File: config.mk
export PLATFORM = ihp-sg13g2
export DESIGN_NAME = tune_sequencer
export DESIGN_NICKNAME = d
export VERILOG_FILES = /design/src/rtl/tune_sequencer.sv
export SDC_FILE = /design/constraint.sdc
export NUM_CORES = 1
export LEC_CHECK = 0
export BUFFER_PORTS_ARGS = -buffer_cell sg13g2_buf_2
export CAP_MARGIN = 10
export CORE_MARGIN = 20
export CORE_UTILIZATION = 50
export CTS_CLUSTER_SIZE = 5
export DETAILED_ROUTE_END_ITERATION = 7
export PLACE_DENSITY = 0.7
export SLEW_MARGIN = 20
export SYNTH_ARGS = -nofsm -noshare
export SYNTH_HDL_FRONTEND = slang
export SYNTH_SLANG_ARGS = --single-unit
File: constraint.sdc
create_clock -name clk -period 2 [get_ports clk]
set_input_delay 0.4 -clock clk [delete_from_list [all_inputs] [get_ports clk]]
set_output_delay 0.4 -clock clk [all_outputs]
set_load 0.01 [all_outputs]
File: src/rtl/tune_sequencer.sv
// ---------------------------------------------------------------------------
// tune_sequencer
//   Autonomous melody player. Walks a fixed song ROM of {key_code, beats}
//   entries and drives the buzzer tone generator with active-low one-hot key
//   codes (same code set as the front-panel keys; 8'hff = silent). Each note
//   lasts exactly beats*TICK_DIV cycles, of which the last GAP_CYC cycles are
//   a silent articulation gap. beats=0 marks end of song; code=8'hff is a
//   timed rest.
//
// Parameters
//   TICK_DIV  clk cycles per beat (must be > GAP_CYC)
//   GAP_CYC   silent cycles at the end of every note (must be >= 1)
//   DEPTH     song ROM entries
//
// Ports
//   clk       system clock
//   rst       synchronous reset, active-high
//   start     1-cycle pulse: play from entry 0 (ignored while busy)
//   stop      abort playback, return to idle (beats start)
//   loop_en   wrap to entry 0 at end of song instead of finishing
//   pause     (TUNE_PAUSE_EN only) freeze current note, key forced silent
//   key       active-low note code, 8'hff = silent
//   busy      high while a note or its gap is in progress
//   done      1-cycle pulse when a non-looped song completes
//   note_idx  ROM index currently sounding
//
// Build option
//   TUNE_PAUSE_EN  adds the pause input. Undefined: no pause port.
//
// All outputs are registered; the FSM computes next-cycle output values
// combinationally and a single register stage holds state and outputs.
// ---------------------------------------------------------------------------
module tune_sequencer #(
  parameter int TICK_DIV = 6_250_000,
  parameter int GAP_CYC  = 500_000,
  parameter int DEPTH    = 32
) (
  input  logic                     clk,
  input  logic                     rst,
  input  logic                     start,
  input  logic                     stop,
  input  logic                     loop_en,
`ifdef TUNE_PAUSE_EN
  input  logic                     pause,
`endif
  output logic [7:0]               key,
  output logic                     busy,
  output logic                     done,
  output logic [$clog2(DEPTH)-1:0] note_idx
);

  localparam int AW = $clog2(DEPTH);
  // Wide enough for the longest note (15 beats); the counter never wraps.
  localparam int CW = $clog2(15*TICK_DIV+1);

  typedef enum logic [1:0] {
    IDLE = 2'd0,
    PLAY = 2'd1,
    GAP  = 2'd2
  } state_t;

  // -------------------------------------------------------------------------
  // Song ROM. Unlisted entries read as {ff, 0}, i.e. end-of-song.
  // -------------------------------------------------------------------------
  function automatic logic [7:0] rom_code(input logic [AW-1:0] a);
    logic [7:0] c;
    c = 8'hff;
    case (int'(a))
      0:       c = 8'hfe;
      1:       c = 8'hfb;
      2:       c = 8'hef;
      3:       c = 8'h7f;
      4:       c = 8'hff;
      default: c = 8'hff;
    endcase
    return c;
  endfunction

  function automatic logic [3:0] rom_beats(input logic [AW-1:0] a);
    logic [3:0] b;
    b = 4'd0;
    case (int'(a))
      0:       b = 4'd2;
      1:       b = 4'd1;
      2:       b = 4'd1;
      3:       b = 4'd4;
      4:       b = 4'd1;
      default: b = 4'd0;
    endcase
    return b;
  endfunction

  // Counter load for the sounding part of a note. The counter counts down to
  // zero, so a phase of N cycles loads N-1. Caller guarantees beats != 0.
  function automatic logic [CW-1:0] play_len(input logic [3:0] beats);
    return CW'(beats) * CW'(TICK_DIV) - CW'(GAP_CYC) - CW'(1);
  endfunction

  // -------------------------------------------------------------------------
  // State and output registers
  // -------------------------------------------------------------------------
  state_t          state_q, state_d;
  logic [CW-1:0]   cnt_q,   cnt_d;
  logic [AW-1:0]   idx_q,   idx_d;
  logic [7:0]      key_q,   key_d;
  logic            busy_q,  busy_d;
  logic            done_q,  done_d;

  // Freeze request; stop still wins because it is decoded first.
  logic hold;
`ifdef TUNE_PAUSE_EN
  assign hold = pause;
`else
  assign hold = 1'b0;
`endif

  logic [AW-1:0] nxt;
  logic          last;
  logic          go_play;
  logic [AW-1:0] tgt;

  always_ff @(posedge clk) begin
    if (rst) begin
      state_q <= IDLE;
      cnt_q   <= '0;
      idx_q   <= '0;
      key_q   <= 8'hff;
      busy_q  <= 1'b0;
      done_q  <= 1'b0;
    end else begin
      state_q <= state_d;
      cnt_q   <= cnt_d;
      idx_q   <= idx_d;
      key_q   <= key_d;
      busy_q  <= busy_d;
      done_q  <= done_d;
    end
  end

  always_comb begin
    state_d = state_q;
    cnt_d   = cnt_q;
    idx_d   = idx_q;
    key_d   = key_q;
    busy_d  = busy_q;
    done_d  = 1'b0;
    go_play = 1'b0;
    tgt     = '0;

    // End of song: last ROM slot, or the following entry is the end marker.
    nxt  = idx_q + AW'(1);
    last = (idx_q == AW'(DEPTH-1)) || (rom_beats(nxt) == 4'd0);

    if (stop) begin
      state_d = IDLE;
      cnt_d   = '0;
      idx_d   = '0;
      key_d   = 8'hff;
      busy_d  = 1'b0;
    end else begin
      case (state_q)
        IDLE: begin
          key_d  = 8'hff;
          busy_d = 1'b0;
          if (start) begin
            idx_d = '0;
            // An empty song completes immediately without leaving IDLE.
            if (rom_beats(AW'(0)) == 4'd0) done_d  = 1'b1;
            else                           go_play = 1'b1;
          end
        end

        PLAY: begin
          if (hold) begin
            key_d = 8'hff;
          end else if (cnt_q == '0) begin
            state_d = GAP;
            cnt_d   = CW'(GAP_CYC-1);
            key_d   = 8'hff;
          end else begin
            cnt_d = cnt_q - CW'(1);
            // Re-asserted every cycle so a note resumes after a pause.
            key_d = rom_code(idx_q);
          end
        end

        GAP: begin
          if (!hold) begin
            if (cnt_q != '0) begin
              cnt_d = cnt_q - CW'(1);
            end else if (!last) begin
              go_play = 1'b1;
              tgt     = nxt;
            end else if (loop_en) begin
              // Wrap straight into entry 0, no dead cycle.
              go_play = 1'b1;
              tgt     = '0;
            end else begin
              state_d = IDLE;
              cnt_d   = '0;
              idx_d   = '0;
              key_d   = 8'hff;
              busy_d  = 1'b0;
              done_d  = 1'b1;
            end
          end
        end

        default: begin
          state_d = IDLE;
          cnt_d   = '0;
          idx_d   = '0;
          key_d   = 8'hff;
          busy_d  = 1'b0;
        end
      endcase

      if (go_play) begin
        state_d = PLAY;
        idx_d   = tgt;
        cnt_d   = play_len(rom_beats(tgt));
        key_d   = rom_code(tgt);
        busy_d  = 1'b1;
      end
    end
  end

  assign key      = key_q;
  assign busy     = busy_q;
  assign done     = done_q;
  assign note_idx = idx_q;

endmodule

==> results of run 1 <==
stage by stage:
step / total power, W / util / setup slack (ns)
after floorplan: 0.00124 / - / 0.478
after global placement: 0.00129 / 0.571 / 0.255
after detailed placement: 0.00129 / 0.571 / 0.264
after CTS: 0.00164 / 0.588 / 0.241
after global routing: 0.00170 / 0.588 / 0.0895
final: 0.00163 / 0.588 / 0.237
Yosys cell counts (all sizes together), types with 5 or more instances:
cell type	instances
o21ai	42
a21oi	41
dfrbpq	38
nor2	27
buf	25
nor3	22
nand2	20
nand3	18
nor4	13
inv	12
a22oi	8
nand2b	7
a21o	6
nand4	6
a221oi	5
and2	5
or4	5
worst min path at each step:
stage | startpoint | to | depth (start not counted)
2_1_floorplan | cnt_q[26] | cnt_q[26] | 2
3_3_place_gp | busy | busy | 2
3_5_place_dp | busy | busy | 2
4_1_cts | busy | busy | 2
5_1_grt | busy | busy | 2
6_report | busy | busy | 2
final cells by class:
type	count	share of cell area
clock buffers	9	0.0262
clock inverters	2	0.00218
inverters	12	0.0131
multi-input cells	238	0.458
flip-flops and latches	38	0.373
tie cells	44	0.0640
repair buffers	40	0.0632
power by group through the flow:
stage | clock network, W | logic, W | registers, W
after global routing | 0.000388 | 0.000250 | 0.00106
after global placement | 0 | 0.000218 | 0.00107
after CTS | 0.000358 | 0.000221 | 0.00106
final | 0.000344 | 0.000227 | 0.00106
after floorplan | 0 | 0.000169 | 0.00107
after detailed placement | 0 | 0.000220 | 0.00107
state kept, by name (all words and copies together) (netlist names):
signal,flops
busy,1
cnt_q,27
done,1
key,4
note_idx,3
state_q,2
worst max-delay path: stages (launching register included):
cell	delay, ns
dfrbpq_1	0.21
or4_1	0.30
or4_1	0.27
nor3_2	0.17
a22oi_1	0.22
buf_1	0.22
buf_1	0.12
o21ai_1	0.10
metal layers:
metal,wire (um),vias up,track usage,part of all wire
Metal5,0,-,0,0
Metal1,-,1257,-,-
Metal3,4200,100,0.118,0.45
Metal4,585,0,0,0.063
Metal2,4570,1143,0.193,0.49
kinds of logic after synthesis:
family,count (synthesis),synth area share
other,2,0.00328
buffers and inverters,37,0.0583
XOR/XNOR,2,0.00657
AO/OA/AOI/OAI,102,0.224
AND/OR/NAND/NOR,134,0.287
flip-flops,38,0.421
==> impl_metrics.toml, run 1 <==
[sta]
drv_fanout = 0
tightest_slew_ns = 0.480
setup_tns_ns = 0
rsz0062_at_grt = "no"
finalSetupViolCount = 0
period_minus_slack_ns = 1.76
slew_headroom = 0.809
finClkSkew_ns = 0.00722
whs_ns = 0.302
hold_viol = 0
finalMaxSlewViolations = 0
fin_crit_sh = 0.882
max_freq_mhz = 567

[global_route]
grtUsageTotal = 0.0753
antenna_found_initial = 0
grt_pass1_wl_um = 15000
grt_max_degree = 9
grt_pass1_vias = 2424
grt-ovfl-total = 0

[routing]
drt_wl_total_um = 9350
num_vias = 2500
avgViaCountPerCell = 6.53
wire_per_inst_um = 24.4
first_iter_violations = 139
drc_errors = 0
ant_nets = 0
drtPass1Iterations = 4

[worst_setup_path]
reg2reg_slack_ns = 0.24
cp_data_arrival_time_ns = 1.85
path_max_fanout = 8
r2r-end = "cnt_q[12]"
ff2ff_path_depth = 7
worstSetupPathType = "reg -> reg"
endpoint = "cnt_q[12]"
startpoint_type = "register"
endpoint_kind = "register"
reg2reg_from = "cnt_q[19]"
startpoint = "cnt_q[19]"
critical_path_required_ns = 2.09

[clocking]
clk_path_buf_depth = 2
htreeDepth = 3
clk_latency_ns = 0.23
cts.reportedPaths.clkPinSlew_ns = 0.04
numCtsBuffers = 9
cts_setup_buffers = 0
cts_tree = "done"
holdBufCountCts = 0
cts_resized = 0
cts_sinks = 38
clock-root-buffer = "buf_4"

[die]
dieArea_sq_mm = 0.0180
rows = 24
die_w_um = 134
coreArea_sq_mm = 0.00849
dieHeight_um = 134
start_util = 0.521
ioPinCount = 20
tapCellCount = 0

[place]
gp_congestion = 0.477
postPlaceCellArea_sq_mm = 0.00485
port_buffers = 13
place_inst = 372
dp_hpwl_um = 7210

[power]
p_leak_nw = 229
pwr-share-seq = 0.650
p_sw_w = 0.000350
p_sw_frac = 0.214
pwr-share-clk = 0.211
ir_drop_mv = 3.16
power_frac_comb = 0.139
p_int_w = 0.00128
pwr_density_cell_mw_per_mm2 = 327

[flow_run]
drv_cap = 0

[synthesis]
syn_inst = 315
yosysSeqAreaShare = 0.421
synth_top_area_frac = 0.421
synth-warning-count = 1
ys_types = 33
syn_area_sq_mm = 0.00442
synth_ff_type = "dfrbpq_1"
synthTopCellsByArea = "dfrbpq_1 42%, o21ai_1 8.6%, a21oi_1 8.4%"
synth.avg_cell_area_sq_um = 14.0
synth_seq_cells = 38
yosysTopAreaCell = "dfrbpq_1"

[layout]
layout-drive-gt1-share = 0.0783
stdcell_count = 383
multi_input_area_sq_mm = 0.00229
fillers = 501
fin_nets = 388
insertedDiodeCount = 0
final_area_sq_mm = 0.00499
layout_common_cells = "42 x o21ai_1, 42 x tiehi, 41 x a21oi_1, 38 x dfrbpq_1"
syn_to_final_growth_pct = 12.9
seqCellArea_sq_mm = 0.00186

[status]
status = "completed"

[worst_hold_path]
hold_path.class = "reg -> reg"
Note: power is estimated with default switching activity, not from simulation.
==> inputs of run 2 (changes only) <==
--- a/config.mk
+++ b/config.mk
@@ -12,6 +12,7 @@
 export CTS_CLUSTER_SIZE = 5
 export DETAILED_ROUTE_END_ITERATION = 7
 export PLACE_DENSITY = 0.7
+export RECOVER_POWER = 50
 export SLEW_MARGIN = 20
 export SYNTH_ARGS = -nofsm -noshare
 export SYNTH_HDL_FRONTEND = slang
==> run 2 against run 1 <==
  * Critical path depth unchanged
  * Clock skew up 0.0011 ns
  * Clock power about the same
  * Sequential power about the same
  * Design area down 0.55%
  * Maximum frequency down 5.0%
  * Die area unchanged
  * Worst hold slack about the same
  * Via count down 0.56%
  * Register-to-register slack worse by 0.09 ns
  * Largest cell class unchanged
  * Largest power group unchanged
==> impl_metrics.toml, run 2 (synthesis gave the netlist of run 1 again) <==
[status]
status = "completed"

[worst_setup_path]
cp_data_arrival_time_ns = 1.95
cp_num_buf_inv = 1
critical_path_required_ns = 2.10
worstSetupPathType = "reg -> reg"
crit_path_top_delay_cell = "nor4_1"
endpoint_kind = "register"
crit_family = "simple AND/OR/NAND/NOR gates"
cpPeakStageDelay_ns = 0.45
startpoint_type = "register"
crit_chain = "or4_1 -> nor4_1 -> nand2_1 -> nor3_1 -> buf_1 -> nor2b_1 -> a21oi_1"
path_max_fanout = 5

[sta]
tightest_slew_ns = 0.544
finClkSkew_ns = 0.00828
hold_viol = 0
setup_tns_ns = 0
slew_headroom = 0.783
max_freq_mhz = 539
rsz0062_at_grt = "no"
finalMaxSlewViolations = 0
fin_crit_sh = 0.928
whs_ns = 0.302
finalSetupViolCount = 0
drv_fanout = 0
period_minus_slack_ns = 1.86

[global_route]
grtUsageTotal = 0.0753
grt_max_degree = 9
antenna_found_initial = 0
grt_pass1_vias = 2424
grt_pass1_wl_um = 15000
grt-ovfl-total = 0

[routing]
metal2Wirelength_um = 4630
drc_errors = 0
avgViaCountPerCell = 6.49
wl_metal4_um = 526
num_vias = 2486
drt_wl_total_um = 9370
ant_nets = 0
metal3_wirelength_um = 4210
first_iter_violations = 180
wire_per_inst_um = 24.5
drtPass1Iterations = 4

[layout]
layout_common_cells = "42 x o21ai_1, 42 x tiehi, 41 x a21oi_1, 38 x dfrbpq_1, 35 x buf_1"
syn_to_final_growth_pct = 12.3
top_register = "cnt_q"
largest_reg_flops = 27
fin_nets = 388
layout-drive-gt1-share = 0.0522
insertedDiodeCount = 0
fillers = 502

[die]
coreArea_sq_mm = 0.00849
start_util = 0.521
die_w_um = 134
tapCellCount = 0
ioPinCount = 20
dieArea_sq_mm = 0.0180
rows = 24
dieHeight_um = 134

[clocking]
cts_setup_buffers = 0
numCtsBuffers = 9
htreeDepth = 3
cts_tree = "done"
clk_latency_ns = 0.22
cts_resized = 0
holdBufCountCts = 0
clock-root-buffer = "buf_4"
clk_path_buf_depth = 2
cts.reportedPaths.clkPinSlew_ns = 0.04
cts_sinks = 38

[place]
port_buffers = 13
dp_hpwl_um = 7210
gp_congestion = 0.477

[flow_run]
drv_cap = 0

[worst_hold_path]
hold_path.class = "reg -> reg"

[power]
p_leak_nw = 231
ir_drop_mv = 3.12
pwr_density_cell_mw_per_mm2 = 328
## run 2: changes by cell type in the layout (fill, tap and decap cells not counted)
cell / change
nor4_2: -1
buf_2: -9
buf_1: +9
nor4_1: +1
## run 2: path summary, 6_finish.rpt
kind,from,to,slack [ns],cells past startpoint
worst min register to register,busy,busy,0.30,2
worst max register to register,cnt_q[19],cnt_q[24],0.14,7
worst max-delay path,cnt_q[19],cnt_q[24],0.14,7
worst min-delay path,busy,busy,0.30,2
## run 2: metal layers
| layer | up-vias | track usage | share of wire |
|---|---|---|---|
| Metal1 | 1259 | - | - |
| Metal2 | 1144 | 0.193 | 0.49 |
| Metal5 | - | 0 | 0 |
| Metal4 | 0 | 0 | 0.056 |
| Metal3 | 83 | 0.118 | 0.45 |
## run 2: area by class of cell
| cell class | instances | area (sq um) | share of cell area |
|---|---|---|---|
| sequential | 38 | 1860 | 0.375 |
| clock buffer | 9 | 131 | 0.0263 |
| timing repair buffer | 40 | 299 | 0.0603 |
| inverter | 12 | 65.3 | 0.0132 |
| tie | 44 | 319 | 0.0643 |
| clock inverter | 2 | 10.9 | 0.00219 |
| multi-input combinational | 238 | 2280 | 0.459 |
## run 2: through the flow
stage               setup WS (ns)  std cells  area, sq um   util  total power (W)
global placement            0.255        372         4850  0.571          0.00129
floorplan                   0.478        357         4730      -          0.00124
global route               0.0562        383         4960  0.585          0.00170
detailed placement          0.264        372         4850  0.571          0.00129
CTS                         0.241        383         4990  0.588          0.00164
finish                      0.144        383         4960  0.585          0.00163
## run 2: tightest hold or removal path, delay by kind of cell (launching register included)
kind,cells,cell delay [ns]
AOI/OAI and AO/OA,1,0.04
DFF,1,0.18
and+or+nand+nor,1,0.04
## run 2: report_power, final
group / internal, W / switching (W) / total [W]
registers: 0.00104 / 0.0000171 / 0.00106
clock network: 0.000168 / 0.000174 / 0.000342
logic: 0.0000696 / 0.000157 / 0.000226
==> inputs of run 3 (changes only) <==
--- a/config.mk
+++ b/config.mk
@@ -7,11 +7,12 @@
 export LEC_CHECK = 0
 export BUFFER_PORTS_ARGS = -buffer_cell sg13g2_buf_2
 export CAP_MARGIN = 10
-export CORE_MARGIN = 20
+export CORE_ASPECT_RATIO = 1.1
+export CORE_MARGIN = 24
 export CORE_UTILIZATION = 50
 export CTS_CLUSTER_SIZE = 5
 export DETAILED_ROUTE_END_ITERATION = 7
-export PLACE_DENSITY = 0.7
+export PLACE_DENSITY_LB_ADDON = 0.1
 export RECOVER_POWER = 50
 export SLEW_MARGIN = 20
 export SYNTH_ARGS = -nofsm -noshare
==> run 3 against run 2 <==
  * Clock skew shrank 0.00052 ns
  * Die area up 12%
  * Critical path depth did not move
  * Final cell count fell by 0.52%
  * Critical endpoint is now cnt_q[1]
  * Worst hold slack worse by 0.0014 ns
  * Largest cell class unchanged
  * Setup slack gained 0.15 ns
  * Clock-buffer cell count unchanged
  * Clock power rose by 2%
==> impl_metrics.toml, run 3 (synthesis gave the netlist of run 1 again) <==
[status]
status = "completed"

[power]
ir_drop_mv = 2.28
total_power_w = 0.00163
p_leak_nw = 228
pwr_density_cell_mw_per_mm2 = 330

[clocking]
cts_resized = 0
cts.reportedPaths.clkPinSlew_ns = 0.05
cts_sinks = 38
cts_setup_buffers = 0
cts_tree = "done"
holdBufCountCts = 0
clk_latency_ns = 0.23
clk_path_buf_depth = 2
clock-root-buffer = "buf_4"
htreeDepth = 3
numCtsBuffers = 9

[worst_setup_path]
crit_chain = "nor4_1 -> nand4_1 -> buf_1 -> nor2_1 -> a21oi_1 -> a22oi_1 -> a21oi_1"
endpoint = "cnt_q[1]"
r2r-end = "cnt_q[1]"
startpoint_type = "register"
crit_family = "simple AND/OR/NAND/NOR gates"
cpPeakStageDelay_ns = 0.31
cp_data_arrival_time_ns = 1.82
cp_num_buf_inv = 1
reg2reg_from = "cnt_q[6]"
worstSetupPathType = "reg -> reg"
ff2ff_path_depth = 7
worst_path_most_repeated_cell = "a21oi_1"
startpoint = "cnt_q[6]"
reg2reg_slack_ns = 0.29
critical_path_required_ns = 2.11
endpoint_kind = "register"
crit_path_top_delay_cell = "nor2_1"
worst-path-stages = 7
path_max_fanout = 8

[routing]
ant_nets = 0
metal2Wirelength_um = 4880
num_vias = 2427
drc_errors = 0
metal3_wirelength_um = 3950
drtPass1Iterations = 4
avgViaCountPerCell = 6.37
drt_wl_total_um = 9470
wire_per_inst_um = 24.8
wl_metal4_um = 635
first_iter_violations = 179

[sta]
tightest_slew_ns = 0.462
setup_tns_ns = 0
finClkSkew_ns = 0.00776
finalMaxSlewViolations = 0
hold_viol = 0
finalSetupViolCount = 0
rsz0062_at_grt = "no"
slew_headroom = 0.816
max_freq_mhz = 586
period_minus_slack_ns = 1.71
drv_fanout = 0
fin_crit_sh = 0.853

[global_route]
antenna_found_initial = 0
grt-ovfl-total = 0
grt_max_degree = 9
grtUsageTotal = 0.0656
grt_pass1_vias = 2413
grt_pass1_wl_um = 15100

[die]
tapCellCount = 0
coreArea_sq_mm = 0.00844
dieHeight_um = 147
ioPinCount = 20
start_util = 0.524
rows = 25
dieArea_sq_mm = 0.0202
die_w_um = 138

[layout]
top_register = "cnt_q"
fin_nets = 386
syn_to_final_growth_pct = 12.1
final_area_sq_mm = 0.00496
insertedDiodeCount = 0
layout-drive-gt1-share = 0.0499
layout_common_cells = "42 x o21ai_1, 42 x tiehi, 41 x a21oi_1, 38 x dfrbpq_1, 34 x buf_1"
largest_reg_flops = 27

[place]
port_buffers = 13
dp_hpwl_um = 7340
gp_congestion = 0.482
postPlaceCellArea_sq_mm = 0.00483

[flow_run]
drv_cap = 0

[worst_hold_path]
hold_path.class = "reg -> reg"
==> run 3: changes by cell type in the layout (fill, tap and decap cells not counted) <==
cell / delta
buf_1: -1
buf_2: -1
nor2_1: +1
nor2_2: -1
nor4_1: -1
nor4_2: +1
==> run 3: power breakdown <==
| part | switching (W) | internal, W |
|---|---|---|
| clock | 0.000180 | 0.000168 |
| combinational | 0.000154 | 0.0000694 |
| sequential | 0.0000175 | 0.00104 |
| total | 0.000352 | 0.00128 |
==> run 3: worst min-delay path by stage <==
stage,endpoint,start,depth (start not counted)
after floorplan,cnt_q[26],cnt_q[26],2
after global placement,busy,busy,2
after detailed placement,busy,busy,2
after CTS,busy,busy,2
after global routing,busy,busy,2
final,busy,busy,2
==> run 3: cell type report <==
type	instances	area, sq um
clock buffer	9	131
clock inverter	2	10.9
tie	44	319
fill	504	3480
sequential	38	1860
multi-input combinational	238	2280
inverter	12	65.3
timing repair buffer	38	283
==> run 3: worst reg2reg max path, delay by kind of cell (launching register included) <==
family,cells,stage delay (ns)
AND/OR/NAND/NOR,3,0.71
AO/OA/AOI/OAI,3,0.47
flip-flops,1,0.22
buffers and inverters,1,0.17
==> run 3: per-stage QoR <==
step	hold slack, ns	utilization	cells	setup slack [ns]
2_1_floorplan	0.279	-	357	0.478
3_3_place_gp	0.294	0.573	370	0.431
3_5_place_dp	0.292	0.573	370	0.412
4_1_cts	0.306	0.590	381	0.373
5_1_grt	0.324	0.587	381	0.215
6_report	0.301	0.587	381	0.295
==> run 3: per-layer routing <==
metal	track usage	vias to the layer above	part of all wire
Metal1	-	1253	-
Metal2	0.173	1078	0.52
Metal3	0.0975	96	0.42
Metal4	0.00160	0	0.067
Metal5	0	-	0
